**src/rtl/poly_param_fetch.sv**
```systemverilog
// poly_param_fetch: walks one object-list entry (strip, triangle array or
// quad array) in VRAM, gathers header and vertex X/Y/Z words one read at a
// time, and hands complete triangles to setup over a valid/ready handshake.
module poly_param_fetch #(
  parameter int ADDR_W = 24
) (
  input  logic              clock,
  input  logic              reset_n,
  input  logic              i_render_poly,
  input  logic [ADDR_W-1:0] i_poly_addr,
  input  logic [31:0]       i_opb_word,
  input  logic              i_two_volume,
  output logic              o_busy,
  output logic              o_pf_vram_rd,
  output logic [ADDR_W-1:0] o_pf_vram_addr,
  input  logic [31:0]       i_pf_vram_din,
  input  logic              i_pf_vram_valid,
  output logic              o_tri_valid,
  input  logic              i_tri_ready,
  output logic [31:0]       o_tri_isp,
  output logic [31:0]       o_tri_tsp,
  output logic [31:0]       o_tri_tcw,
  output logic [31:0]       o_tri_v0x,
  output logic [31:0]       o_tri_v0y,
  output logic [31:0]       o_tri_v0z,
  output logic [31:0]       o_tri_v1x,
  output logic [31:0]       o_tri_v1y,
  output logic [31:0]       o_tri_v1z,
  output logic [31:0]       o_tri_v2x,
  output logic [31:0]       o_tri_v2y,
  output logic [31:0]       o_tri_v2z,
  output logic              o_poly_drawn
);

  typedef enum logic [2:0] {
    S_IDLE = 3'd0, S_HDR = 3'd1, S_VTX = 3'd2, S_EMIT = 3'd3, S_NEXT = 3'd4, S_DONE = 3'd5
  } state_t;

  typedef enum logic [1:0] {M_STRIP = 2'd0, M_TRI = 2'd1, M_QUAD = 2'd2} mode_t;

  // Highest enabled strip triangle index.
  function automatic logic [2:0] f_hmax(input logic [5:0] m);
    logic [2:0] h;
    h = 3'd0;
    for (int n = 0; n < 6; n++) begin
      if (m[n]) h = 3'(n);
      else h = h;
    end
    return h;
  endfunction

  state_t            r_state;
  mode_t             r_mode;
  logic [5:0]        r_mask;
  logic [2:0]        r_hmax;
  logic [2:0]        r_hdr_words;
  logic [4:0]        r_stride;
  logic [3:0]        r_prim_left;
  logic              r_pending;
  logic [1:0]        r_word_idx;
  logic [3:0]        r_vcnt;
  logic [ADDR_W-1:0] r_vaddr;
  logic [31:0]       r_h0, r_h1, r_h2;
  logic [31:0]       r_nx, r_ny;
  logic [95:0]       r_w1, r_w2, r_va;

  mode_t             w_dec_mode;
  logic              w_dec_go;
  logic [5:0]        w_dec_mask;
  logic              w_dv;
  logic [4:0]        w_dec_stride;
  logic [ADDR_W-1:0] w_word_addr_next;
  logic [ADDR_W-1:0] w_hdr_done_addr;
  logic [ADDR_W-1:0] w_vtx_done_addr;
  logic [95:0]       w_new_vtx;
  logic [3:0]        w_tri_idx;
  logic [7:0]        w_mask_sh;
  logic              w_emit;
  logic              w_odd;
  logic [95:0]       w_t0, w_t1;
  logic              w_next_done;
  logic              w_next_hdr;
  logic              w_unused_bits;

  assign w_unused_bits = &{1'b0, i_opb_word[20:0]};

  // Decode the OL word and derive addressing / triangle-assembly helpers.
  always_comb begin
    w_dec_mode = M_STRIP;
    w_dec_go   = 1'b0;
    for (int n = 0; n < 6; n++) w_dec_mask[n] = i_opb_word[30-n];
    if (i_opb_word[31] == 1'b0) begin
      w_dec_mode = M_STRIP;
      w_dec_go   = |w_dec_mask;
    end else if (i_opb_word[30:29] == 2'b00) begin
      w_dec_mode = M_TRI;
      w_dec_go   = 1'b1;
    end else if (i_opb_word[30:29] == 2'b01) begin
      w_dec_mode = M_QUAD;
      w_dec_go   = 1'b1;
    end else begin
      w_dec_mode = M_STRIP;
      w_dec_go   = 1'b0;
    end
    w_dv         = i_opb_word[24] & i_two_volume;
    w_dec_stride = 5'd3 + (w_dv ? {1'b0, i_opb_word[23:21], 1'b0} : {2'b00, i_opb_word[23:21]});

    w_word_addr_next = r_vaddr + ADDR_W'({r_word_idx + 2'd1, 2'b00});
    w_hdr_done_addr  = r_vaddr + ADDR_W'({r_hdr_words, 2'b00});
    w_vtx_done_addr  = r_vaddr + ADDR_W'({r_stride, 2'b00});
    w_new_vtx        = {r_nx, r_ny, i_pf_vram_din};

    // Vertex just completed has index r_vcnt; strip triangle n = index-2.
    w_tri_idx = r_vcnt - 4'd2;
    w_mask_sh = {2'b00, r_mask} >> w_tri_idx;
    if (r_mode == M_STRIP) begin
      w_emit = (r_vcnt >= 4'd2) && w_mask_sh[0];
    end else if (r_mode == M_TRI) begin
      w_emit = (r_vcnt == 4'd2);
    end else begin
      w_emit = (r_vcnt == 4'd2) || (r_vcnt == 4'd3);
    end

    // Odd strip triangles swap the first two vertices to keep winding.
    w_odd = (r_mode == M_STRIP) && r_vcnt[0];
    if ((r_mode == M_QUAD) && (r_vcnt == 4'd3)) begin
      w_t0 = r_va;
    end else if (w_odd) begin
      w_t0 = r_w2;
    end else begin
      w_t0 = r_w1;
    end
    w_t1 = w_odd ? r_w1 : r_w2;

    if (r_mode == M_STRIP) begin
      w_next_done = (r_vcnt == ({1'b0, r_hmax} + 4'd3));
      w_next_hdr  = 1'b0;
    end else begin
      w_next_done = ((r_mode == M_TRI) || (r_vcnt == 4'd4)) && (r_prim_left == 4'd0);
      w_next_hdr  = ((r_mode == M_TRI) || (r_vcnt == 4'd4)) && (r_prim_left != 4'd0);
    end
  end

  // Fetch/emit state machine with all outputs registered.
  always_ff @(posedge clock or negedge reset_n) begin
    if (!reset_n) begin
      r_state        <= S_IDLE;
      r_mode         <= M_STRIP;
      r_mask         <= 6'd0;
      r_hmax         <= 3'd0;
      r_hdr_words    <= 3'd0;
      r_stride       <= 5'd0;
      r_prim_left    <= 4'd0;
      r_pending      <= 1'b0;
      r_word_idx     <= 2'd0;
      r_vcnt         <= 4'd0;
      r_vaddr        <= '0;
      r_h0           <= 32'd0;
      r_h1           <= 32'd0;
      r_h2           <= 32'd0;
      r_nx           <= 32'd0;
      r_ny           <= 32'd0;
      r_w1           <= 96'd0;
      r_w2           <= 96'd0;
      r_va           <= 96'd0;
      o_busy         <= 1'b0;
      o_pf_vram_rd   <= 1'b0;
      o_pf_vram_addr <= '0;
      o_tri_valid    <= 1'b0;
      {o_tri_isp, o_tri_tsp, o_tri_tcw} <= 96'd0;
      {o_tri_v0x, o_tri_v0y, o_tri_v0z} <= 96'd0;
      {o_tri_v1x, o_tri_v1y, o_tri_v1z} <= 96'd0;
      {o_tri_v2x, o_tri_v2y, o_tri_v2z} <= 96'd0;
      o_poly_drawn   <= 1'b0;
    end else begin
      o_pf_vram_rd <= 1'b0;
      case (r_state)
        S_IDLE: begin
          if (i_render_poly) begin
            o_busy      <= 1'b1;
            r_mode      <= w_dec_mode;
            r_mask      <= w_dec_mask;
            r_hmax      <= f_hmax(w_dec_mask);
            r_hdr_words <= w_dv ? 3'd5 : 3'd3;
            r_stride    <= w_dec_stride;
            r_prim_left <= i_opb_word[28:25];
            r_vaddr     <= i_poly_addr;
            r_word_idx  <= 2'd0;
            r_vcnt      <= 4'd0;
            if (w_dec_go) begin
              r_state        <= S_HDR;
              r_pending      <= 1'b1;
              o_pf_vram_rd   <= 1'b1;
              o_pf_vram_addr <= i_poly_addr;
            end else begin
              r_state      <= S_DONE;
              o_poly_drawn <= 1'b1;
            end
          end
        end
        S_HDR: begin
          if (r_pending && i_pf_vram_valid) begin
            case (r_word_idx)
              2'd0:    r_h0 <= i_pf_vram_din;
              2'd1:    r_h1 <= i_pf_vram_din;
              default: r_h2 <= i_pf_vram_din;
            endcase
            o_pf_vram_rd <= 1'b1;
            if (r_word_idx != 2'd2) begin
              r_word_idx     <= r_word_idx + 2'd1;
              o_pf_vram_addr <= w_word_addr_next;
            end else begin
              r_word_idx     <= 2'd0;
              r_vaddr        <= w_hdr_done_addr;
              o_pf_vram_addr <= w_hdr_done_addr;
              r_state        <= S_VTX;
            end
          end
        end
        S_VTX: begin
          if (r_pending && i_pf_vram_valid) begin
            case (r_word_idx)
              2'd0: begin
                r_nx           <= i_pf_vram_din;
                r_word_idx     <= 2'd1;
                o_pf_vram_rd   <= 1'b1;
                o_pf_vram_addr <= w_word_addr_next;
              end
              2'd1: begin
                r_ny           <= i_pf_vram_din;
                r_word_idx     <= 2'd2;
                o_pf_vram_rd   <= 1'b1;
                o_pf_vram_addr <= w_word_addr_next;
              end
              default: begin
                r_word_idx <= 2'd0;
                r_vaddr    <= w_vtx_done_addr;
                r_vcnt     <= r_vcnt + 4'd1;
                r_w1       <= r_w2;
                r_w2       <= w_new_vtx;
                if ((r_mode == M_QUAD) && (r_vcnt == 4'd0)) r_va <= w_new_vtx;
                if (w_emit) begin
                  r_pending   <= 1'b0;
                  r_state     <= S_EMIT;
                  o_tri_valid <= 1'b1;
                  {o_tri_isp, o_tri_tsp, o_tri_tcw} <= {r_h0, r_h1, r_h2};
                  {o_tri_v0x, o_tri_v0y, o_tri_v0z} <= w_t0;
                  {o_tri_v1x, o_tri_v1y, o_tri_v1z} <= w_t1;
                  {o_tri_v2x, o_tri_v2y, o_tri_v2z} <= w_new_vtx;
                end else begin
                  o_pf_vram_rd   <= 1'b1;
                  o_pf_vram_addr <= w_vtx_done_addr;
                end
              end
            endcase
          end
        end
        S_EMIT: begin
          if (i_tri_ready) begin
            o_tri_valid <= 1'b0;
            r_state     <= S_NEXT;
          end
        end
        S_NEXT: begin
          if (w_next_done) begin
            r_state      <= S_DONE;
            o_poly_drawn <= 1'b1;
          end else if (w_next_hdr) begin
            r_state        <= S_HDR;
            r_vcnt         <= 4'd0;
            r_prim_left    <= r_prim_left - 4'd1;
            r_pending      <= 1'b1;
            o_pf_vram_rd   <= 1'b1;
            o_pf_vram_addr <= r_vaddr;
          end else begin
            r_state        <= S_VTX;
            r_pending      <= 1'b1;
            o_pf_vram_rd   <= 1'b1;
            o_pf_vram_addr <= r_vaddr;
          end
        end
        S_DONE: begin
          o_poly_drawn <= 1'b0;
          o_busy       <= 1'b0;
          r_state      <= S_IDLE;
        end
        default: begin
          r_state <= S_IDLE;
        end
      endcase
    end
  end

endmodule
```
**config.mk**
```make
export PLATFORM = ihp-sg13g2
export DESIGN_NAME = poly_param_fetch
export DESIGN_NICKNAME = d
export VERILOG_FILES = /design/src/rtl/poly_param_fetch.sv
export SDC_FILE = /design/constraint.sdc
export NUM_CORES = 2
export LEC_CHECK = 0
export BUFFER_PORTS_ARGS = -buffer_cell sg13g2_buf_2
export CAP_MARGIN = 20
export CORE_MARGIN = 25
export CORE_UTILIZATION = 54
export CTS_BUF_LIST = sg13g2_buf_4 sg13g2_buf_8
export CTS_CLUSTER_SIZE = 5
export DETAILED_ROUTE_END_ITERATION = 16
export GPL_ROUTABILITY_DRIVEN = 1
export GPL_TIMING_DRIVEN = 0
export PLACE_DENSITY = 0.8
export SLEW_MARGIN = 30
export SYNTH_ARGS = -nofsm -noshare
export SYNTH_HDL_FRONTEND = slang
export SYNTH_SLANG_ARGS = --single-unit
```
**constraint.sdc**
```tcl
create_clock -name clock -period 1.5 [get_ports clock]
set_input_delay 0.075 -clock clock [delete_from_list [all_inputs] [get_ports clock]]
set_output_delay 0.075 -clock clock [all_outputs]
set_load 0.02 [all_outputs]
```
**ihp-sg13g2_excerpts/config.mk**
```make
# Excerpt of ihp-sg13g2/config.mk
# A value set with ?= is a default, which the design's own settings replace.
export DONT_USE_CELLS += \
sg13g2_lgcp_1 \
sg13g2_sighold \
sg13g2_slgcp_1 \
sg13g2_dfrbp_2
export IO_PLACER_V ?= Metal2
export IO_PLACER_H ?= Metal3
export MIN_ROUTING_LAYER    ?= Metal2
export MAX_ROUTING_LAYER    ?= Metal5
```
**ihp-sg13g2_excerpts/tech.lef**
```lef
# Excerpt of ihp-sg13g2/lef/sg13g2_tech.lef
LAYER Metal1
  TYPE ROUTING ;
  DIRECTION HORIZONTAL ;
  PITCH 0.42 ;
  WIDTH 0.16 ;
END Metal1
LAYER Metal2
  TYPE ROUTING ;
  DIRECTION VERTICAL ;
  PITCH 0.48 ;
  WIDTH 0.20 ;
END Metal2
LAYER Metal3
  TYPE ROUTING ;
  DIRECTION HORIZONTAL ;
  PITCH 0.42 ;
  WIDTH 0.20 ;
END Metal3
LAYER Metal4
  TYPE ROUTING ;
  DIRECTION VERTICAL ;
  PITCH 0.48 ;
  WIDTH 0.20 ;
END Metal4
LAYER Metal5
  TYPE ROUTING ;
  DIRECTION HORIZONTAL ;
  PITCH 0.42 ;
  WIDTH 0.20 ;
END Metal5
# Excerpt of ihp-sg13g2/lef/sg13g2_stdcell.lef
SITE CoreSite
  CLASS CORE ;
  SIZE 0.48 BY 3.78 ;
END CoreSite
```
**ihp-sg13g2_excerpts/setRC.tcl**
```tcl
# Excerpt of ihp-sg13g2/setRC.tcl
# Resistance in kohm and capacitance in pF, per um of wire. Final timing uses extracted values instead.
set_layer_rc -layer Metal2 -resistance 2.53519E-03 -capacitance 1.69121E-04
set_layer_rc -layer Metal3 -resistance 1.54329E-03 -capacitance 1.82832E-04
set_layer_rc -layer Metal4 -resistance 6.31424E-04 -capacitance 1.66454E-04
set_layer_rc -layer Metal5 -resistance 6.84051E-04 -capacitance 8.57431E-05
set_wire_rc -signal -resistance 2.07259E-03 -capacitance 1.73072E-04
set_wire_rc -clock -resistance 2.48603E-03 -capacitance 1.44812E-04
```
**ihp-sg13g2_excerpts/cells.lib**
```liberty
/* An excerpt, not the whole library; the values are those that the flow read. It holds, for a
   selection of cell families, the type with the most total area after synthesis. It also covers
   part of the worst setup path after layout. Some of that path's arcs have their delay table, with
   only the index points near the path's slews and loads. Everything else is left out. */
/* ihp-sg13g2/lib/sg13g2_stdcell_typ_1p20V_25C.lib */
library (sg13g2_stdcell_typ_1p20V_25C) {
  delay_model : table_lookup;
  capacitive_load_unit (1,pf);
  leakage_power_unit : "1pW";
  time_unit : "1ns";
  voltage_unit : "1V";
  input_threshold_pct_fall : 50;
  input_threshold_pct_rise : 50;
  nom_temperature : 25;
  nom_voltage : 1.2;
  output_threshold_pct_fall : 50;
  output_threshold_pct_rise : 50;
  slew_lower_threshold_pct_fall : 20;
  slew_lower_threshold_pct_rise : 20;
  slew_upper_threshold_pct_fall : 80;
  slew_upper_threshold_pct_rise : 80;
  operating_conditions (sg13g2_stdcell_typ_1p20V_25C) {
    process : 1;
    temperature : 25;
    voltage : 1.2;
  }
  lu_table_template (TIMING_DELAY_7x7ds1) {
    variable_1 : input_net_transition;
    variable_2 : total_output_net_capacitance;
  }
  cell (sg13g2_buf_4) {
    area : 14.5152;
    pin (X) {
      direction : "output";
      function : "A";
      timing () {
        related_pin : "A";
        timing_sense : positive_unate;
        timing_type : combinational;
        cell_rise (TIMING_DELAY_7x7ds1) {
          index_1 ("0.0186, 0.0966, 0.174");
          index_2 ("0.001, 0.0936, 0.156");
          values ( \
            "0.0708627, 0.146472, 0.190494", \
            "0.112562, 0.189354, 0.233147", \
            "0.142069, 0.221334, 0.264958" \
          );
        }
      }
    }
    pin (A) {
      direction : "input";
      capacitance : 0.00370215;
      rise_capacitance : 0.0038592;
      fall_capacitance : 0.00354511;
    }
  }
  cell (sg13g2_buf_8) {
    area : 23.5872;
    cell_leakage_power : 692.69;
    pin (X) {
      direction : "output";
      function : "A";
      timing () {
        related_pin : "A";
        timing_sense : positive_unate;
        timing_type : combinational;
        cell_rise (TIMING_DELAY_7x7ds1) {
          index_1 ("0.0186, 0.0966");
          index_2 ("0.001, 0.1872");
          values ( \
            "0.0558704, 0.128711", \
            "0.0936785, 0.167695" \
          );
        }
      }
    }
    pin (A) {
      direction : "input";
      capacitance : 0.00856578;
      rise_capacitance : 0.00870885;
      fall_capacitance : 0.00842272;
    }
  }
  cell (sg13g2_dfrbpq_1) {
    area : 48.9888;
    cell_leakage_power : 510.516;
    pin (Q) {
      direction : "output";
      function : "IQ";
      timing () {
        related_pin : "CLK";
        timing_sense : non_unate;
        timing_type : rising_edge;
        cell_rise (TIMING_DELAY_7x7ds1) {
          index_1 ("0.0186, 0.0966");
          index_2 ("0.001, 0.0234");
          values ( \
            "0.156312, 0.221556", \
            "0.193883, 0.259702" \
          );
        }
      }
    }
    pin (CLK) {
      direction : "input";
      capacitance : 0.00276968;
      rise_capacitance : 0.00296935;
      fall_capacitance : 0.00253673;
    }
    pin (D) {
      direction : "input";
      capacitance : 0.00141962;
      rise_capacitance : 0.00140953;
      fall_capacitance : 0.00142972;
    }
    pin (RESET_B) {
      direction : "input";
      capacitance : 0.00508666;
      rise_capacitance : 0.00509659;
      fall_capacitance : 0.00507838;
    }
    ff (IQ,IQN) {
      clear : "RESET_B'";
      clocked_on : "CLK";
      next_state : "D";
    }
  }
  cell (sg13g2_mux2_1) {
    area : 18.144;
    cell_leakage_power : 246.339;
    pin (X) {
      direction : "output";
      function : "(!S*A0)+(S*A1)";
      timing () {
        related_pin : "A1";
        timing_sense : positive_unate;
        timing_type : combinational;
        cell_fall (TIMING_DELAY_7x7ds1) {
          index_1 ("0.174, 0.3294");
          index_2 ("0.001, 0.0234, 0.039");
          values ( \
            "0.152699, 0.230586, 0.268573", \
            "0.188545, 0.271794, 0.310339" \
          );
        }
      }
    }
    pin (A0) {
      direction : "input";
      capacitance : 0.00278055;
      rise_capacitance : 0.00282301;
      fall_capacitance : 0.00273808;
    }
    pin (A1) {
      direction : "input";
      capacitance : 0.00288461;
      rise_capacitance : 0.0029269;
      fall_capacitance : 0.00284232;
    }
    pin (S) {
      direction : "input";
      capacitance : 0.00505031;
      rise_capacitance : 0.00509659;
      fall_capacitance : 0.00500403;
    }
  }
  cell (sg13g2_nand2_1) {
    area : 7.2576;
    cell_leakage_power : 81.2456;
    pin (Y) {
      direction : "output";
      function : "!(A*B)";
      timing () {
        related_pin : "B";
        timing_sense : negative_unate;
        timing_type : combinational;
        cell_rise (TIMING_DELAY_7x7ds1) {
          index_1 ("0.0186, 0.0966, 0.174");
          index_2 ("0.001, 0.0234");
          values ( \
            "0.0264791, 0.090237", \
            "0.0522366, 0.133473", \
            "0.0659379, 0.1681" \
          );
        }
      }
    }
    pin (A) {
      direction : "input";
      capacitance : 0.00288593;
      rise_capacitance : 0.00292764;
      fall_capacitance : 0.00284422;
    }
    pin (B) {
      direction : "input";
      capacitance : 0.00297812;
      rise_capacitance : 0.00309603;
      fall_capacitance : 0.0028602;
    }
  }
  cell (sg13g2_nand4_1) {
    area : 10.8864;
    pin (Y) {
      direction : "output";
      function : "!(A*B*C*D)";
      timing () {
        related_pin : "D";
        timing_sense : negative_unate;
        timing_type : combinational;
        cell_fall (TIMING_DELAY_7x7ds1) {
          index_1 ("0.0186, 0.0966");
          index_2 ("0.0234, 0.039, 0.0648");
          values ( \
            "0.26089, 0.383439, 0.585524", \
            "0.289985, 0.412895, 0.615797" \
          );
        }
      }
    }
    pin (A) {
      direction : "input";
      capacitance : 0.00287103;
      rise_capacitance : 0.00290247;
      fall_capacitance : 0.00283958;
    }
    pin (B) {
      direction : "input";
      capacitance : 0.00301034;
      rise_capacitance : 0.00310698;
      fall_capacitance : 0.00291369;
    }
    pin (C) {
      direction : "input";
      capacitance : 0.00302907;
      rise_capacitance : 0.00313842;
      fall_capacitance : 0.00291972;
    }
    pin (D) {
      direction : "input";
      capacitance : 0.00299934;
      rise_capacitance : 0.00312127;
      fall_capacitance : 0.00287742;
    }
  }
  cell (sg13g2_nor2_2) {
    area : 10.8864;
    pin (Y) {
      direction : "output";
      function : "!(A+B)";
      timing () {
        related_pin : "A";
        timing_sense : negative_unate;
        timing_type : combinational;
        cell_fall (TIMING_DELAY_7x7ds1) {
          index_1 ("0.0186, 0.0966");
          index_2 ("0.001, 0.0234");
          values ( \
            "0.0236448, 0.0508169", \
            "0.0488899, 0.091966" \
          );
        }
      }
    }
    pin (A) {
      direction : "input";
      capacitance : 0.00580332;
      rise_capacitance : 0.0057576;
      fall_capacitance : 0.00584904;
    }
    pin (B) {
      direction : "input";
      capacitance : 0.00560432;
      rise_capacitance : 0.00575112;
      fall_capacitance : 0.00545751;
    }
  }
  cell (sg13g2_o21ai_1) {
    area : 9.072;
    cell_leakage_power : 126.64;
    pin (Y) {
      direction : "output";
      function : "!((A1+A2)*B1)";
    }
    pin (A1) {
      direction : "input";
      capacitance : 0.00337155;
      rise_capacitance : 0.00346418;
      fall_capacitance : 0.00327892;
    }
    pin (A2) {
      direction : "input";
      capacitance : 0.0033406;
      rise_capacitance : 0.00352754;
      fall_capacitance : 0.00315366;
    }
    pin (B1) {
      direction : "input";
      capacitance : 0.00320963;
      rise_capacitance : 0.00329962;
      fall_capacitance : 0.00311964;
    }
  }
}
```
---- The excerpt's cells in the synthesized netlist ----
cells by type
  library cell                   number  area (um2)
  dfrbpq_1                       917     44,922.7
  mux2_1                         669     12,138.3
  o21ai_1                        400     3,628.8
  nand2_1                        476     3,454.6
  buf_8                          69      1,627.5
  buf_4                          52      754.8
  nand4_1                        22      239.5
  nor2_2                         5       54.4
  types not in the excerpt (29)  1,031   10,423.9
  all cells                      3,641   77,244.6

---- Worst setup path after layout, arc by arc ----
Extracted parasitics: loads include the wires, and delays are computed at the effective capacitance, not at the whole load.
launch
  path type ............................... reg2reg
  launch clock arrival .................... 0.4553 ns
arc by arc
  library cell  timing arc  edge in and out  input wire delay (ns)  input slew (ns)  fanout  load (pF)  arc delay (ns)  output arrival (ns)
  dfrbpq_1      CLK to Q    rise to rise     0.0000                 0.0302           3       0.0174     0.2096          0.6649
  buf_4         A to X      rise to rise     0.0002                 0.0784           3       0.0267     0.1240          0.7890
  buf_8         A to X      rise to rise     0.0001                 0.0440           8       0.0560     0.0894          0.8785
  nor2_2        A to Y      rise to fall     0.0012                 0.0405           2       0.0093     0.0424          0.9221
  nand2_1       B to Y      fall to rise     0.0001                 0.0286           1       0.0069     0.0473          0.9695
  buf_4         A to X      rise to rise     0.0001                 0.0416           3       0.0379     0.1129          1.0825
  buf_8         A to X      rise to rise     0.0007                 0.0531           8       0.0607     0.0958          1.1790
  nor2_2        B to Y      rise to fall     0.0004                 0.0430           2       0.0196     0.0540          1.2334
  buf_8         A to X      fall to fall     0.0003                 0.0537           3       0.0222     0.0872          1.3209
  buf_4         A to X      fall to fall     0.0001                 0.0247           8       0.0611     0.1064          1.4275
  buf_8         A to X      fall to fall     0.0011                 0.0604           3       0.0447     0.0980          1.5266
  buf_8         A to X      fall to fall     0.0006                 0.0323           8       0.0765     0.0955          1.6228
  nand2b_1      B to Y      fall to rise     0.0015                 0.0433           1       0.0064     0.0513          1.6756
  nand4_1       D to Y      rise to fall     0.0001                 0.0434           1       0.0250     0.2825          1.9582
  mux2_1        A1 to X     fall to fall     0.0008                 0.2964           1       0.0039     0.1914          2.1504
at the end point
  arrival ................................. 2.1504 ns
  data required time ...................... 1.8340 ns
  slack ................................... -0.3164 ns

==> run metrics <==
CP Capture Type register; Vias/cell 7.07; DRC violations left 0; Tcrit/Tclk final 121%; register bit total from synthesis 917; initial antenna violation count 3; overall die height 428 um; compound-cell area share of the yosys netlist 8.24%; crit-path max FO 8; max-cap viol count 0; final wirelength ~220000 um; failing checks max-fanout violations, negative setup slack; most used flip-flop cell after synthesis dfrbpq_1; YS warnings 1; Syn-to-layout area delta 28.0%; GPL Wtd Cong 0.576; Worst-Margin Slew 0.772 ns; Synth cell types 37; Clock Tree Root buf_8; Clock Latency Late Sink 0.46 ns; commonest non-fill, non-tap cell in the layout dfrbpq_1; vias in the first global route 34.3k; Layout Utilization 70.0%; CP arrival 2.15 ns; syn_area_per_cell about 21 um^2; Critical Path RT between 1.5 and 2 ns; min Tclk post-route 1.82 ns; most frequent cells in the layout dfrbpq_1, mux2_1, buf_2; Final Max Tran Viols 0; post-synthesis cell area 77200 um^2; cells after synthesis 3641; setup TNS -124.53 ns; die width 428 um; CTS tree built; synthesized net count roughly 3.7k; crit start category register; H-tree Lvls 5; Simple-Gate Fraction of Synth Area 10.3%; via count roughly 35k; pre-CTS worst setup slack -1.14 ns; DIE AREA between 150000 and 200000 um^2; critical path class register to register; CORE AREA about 140000 um^2; relative slew slack 69.2%; Tot Pwr 0.0799 W; max-fanout violation count 1; global route overflow 0; Placed Area 84200 um^2; sequential element share of the synthesized area 58.2%; layout cell share with drive strength beyond 1 between 20% and 30%; post-synthesis mux area share 15.7%; WL/cell 44.1 um; fmax 0.551 GHz; main combinational cell family by area after synthesis multiplexers; XOR/XNOR share of the synthesized area 0.808%; post-route antenna net violation count 0; row cnt roughly 100; Final Cell Area ~100000 um^2; GRT Overall Usage 14.4%; IO buf count approximately 440; Tapcells 0; HPWL Detailed 155000 um; static leakage between 3000 and 4000 nW; cell repeated most along the worst path buf_8; slowest stage delay, CP 0.28 ns; Max Clock Skew 0.0232 ns; Critical-path top delay cell nand4_1; Top Ports 506; worst hold path class primary input to register; Pwr Density 808 nW/um^2; status complete, but fails checks; clk sink count 917; Initial Utilization 54.6%; RSZ-0062 raised after global routing true; CTS buffer count 233; Max clock buf depth 4; 1st-iter DRT viols approximately 3.0k; DR pass1 iterations 7; Final #Nets 5046; Antenna diodes 0; Setup WS post-layout -0.316 ns; Fin. Hold Viols 0; clk slew on worst S/H paths 0.03 ns; final setup vio count ~750; largest net degree at the start of global routing 17; global-route wire length before repair 298000 um; critical-path cell list buf_4 > buf_8 > nor2_2 > nand2_1 > buf_4 > buf_8 > nor2_2 > buf_8 > buf_4 > buf_8 > buf_8 > nand2b_1 > nand4_1 > mux2_1; peak supply drop 33.1 mV
layer usage:
layer | vias to the layer above | track usage [%] | wire length [um]
Metal5 | - | 0.0646 | 752
Metal4 | 101 | 1.58 | 17000
Metal3 | 1948 | 24.2 | 99900
Metal2 | 16935 | 32.8 | 101000
Metal1 | 16052 | - | -
registers in the layout (all words and copies together) (netlist names), 6 cells and up:
register and count:
o_pf_vram_addr 24, o_tri_isp 32, o_tri_tcw 32, o_tri_tsp 32, o_tri_v0x 32, o_tri_v0y 32, o_tri_v0z 32, o_tri_v1x 32
o_tri_v1y 32, o_tri_v1z 32, o_tri_v2x 32, o_tri_v2y 32, o_tri_v2z 32, r_h0 32, r_h1 32, r_h2 32
r_mask 6, r_nx 32, r_ny 32, r_va 96, r_vaddr 24, r_w1 96, r_w2 96
kinds of logic after synthesis:
kind of cell,count (synthesis)
xor gates and xnor gates,43
buffers and inverters,403
AOI/OAI and AO/OA,662
muxes,669
DFF,917
and+or+nand+nor,947
Yosys cell counts, types with 22 or more instances:
library cell,count,area share (%)
nand3_1,133,1.6
o21ai_1,400,4.7
nor2_1,63,0.59
nand4_1,22,0.31
inv_1,40,0.28
buf_4,52,0.98
mux2_1,669,16
and2_1,117,1.4
buf_8,69,2.1
xnor2_1,38,0.71
buf_2,84,0.99
a221oi_1,34,0.64
dfrbpq_1,917,58
a21o_1,26,0.43
nor3_1,23,0.27
a22oi_1,43,0.60
buf_1,137,1.3
a21oi_1,159,1.9
nand2_1,476,4.5
what timing repair did:
action | in CTS | in global routing
hold buffers | 43 | 0
pin swaps | 51 | 104
resized for setup | 543 | 363
endpoints found under the setup margin | 935 | 997
setup buffers | 101 | 145
hold endpoints to repair | 67 | 0
final cells by class:
class,instances,area [um^2]
inverter,42,267
clock buffer,242,5710
fill,5572,42500
timing repair buffer,1107,14300
sequential,917,44900
multi-input combinational,2321,27600
buffer,330,6150
worst paths after layout:
kind | startpoint | to | slack [ns] | depth (start not counted)
max in group asynchronous | reset_n | r_nx[11] | 0.06 | 7
worst min register to register | o_tri_v1x[18] | o_tri_v1x[18] | 0.28 | 2
worst min-delay path | i_pf_vram_din[31] | r_va[31] | 0.07 | 2
worst max register to register | r_state[2] | o_pf_vram_addr[22] | -0.32 | 14
worst max-delay path | r_state[2] | o_pf_vram_addr[22] | -0.32 | 14
min in group asynchronous | reset_n | r_vaddr[9] | 0.16 | 2
critical path: cells and delay by family, from the launching register on:
family                 cells  cell delay, ns
buffers and inverters      8            0.82
AND/OR/NAND/NOR            5            0.47
flip-flops                 1            0.21
multiplexers               1            0.19
metrics by stage:
stage                     std cells  hold slack [ns]
after global routing           4959         -0.00248
after CTS                      4858          0.00120
after detailed placement       4486            0.275
after global placement         4085            0.271
after floorplan                3641            0.172
final                          4959           0.0705
where the power goes:
group          switching (W)  internal, W
sequential           0.00280       0.0399
clock                0.00730       0.0118
combinational        0.00888      0.00918
total                 0.0190       0.0609
Note: power is estimated with default switching activity, not from simulation.
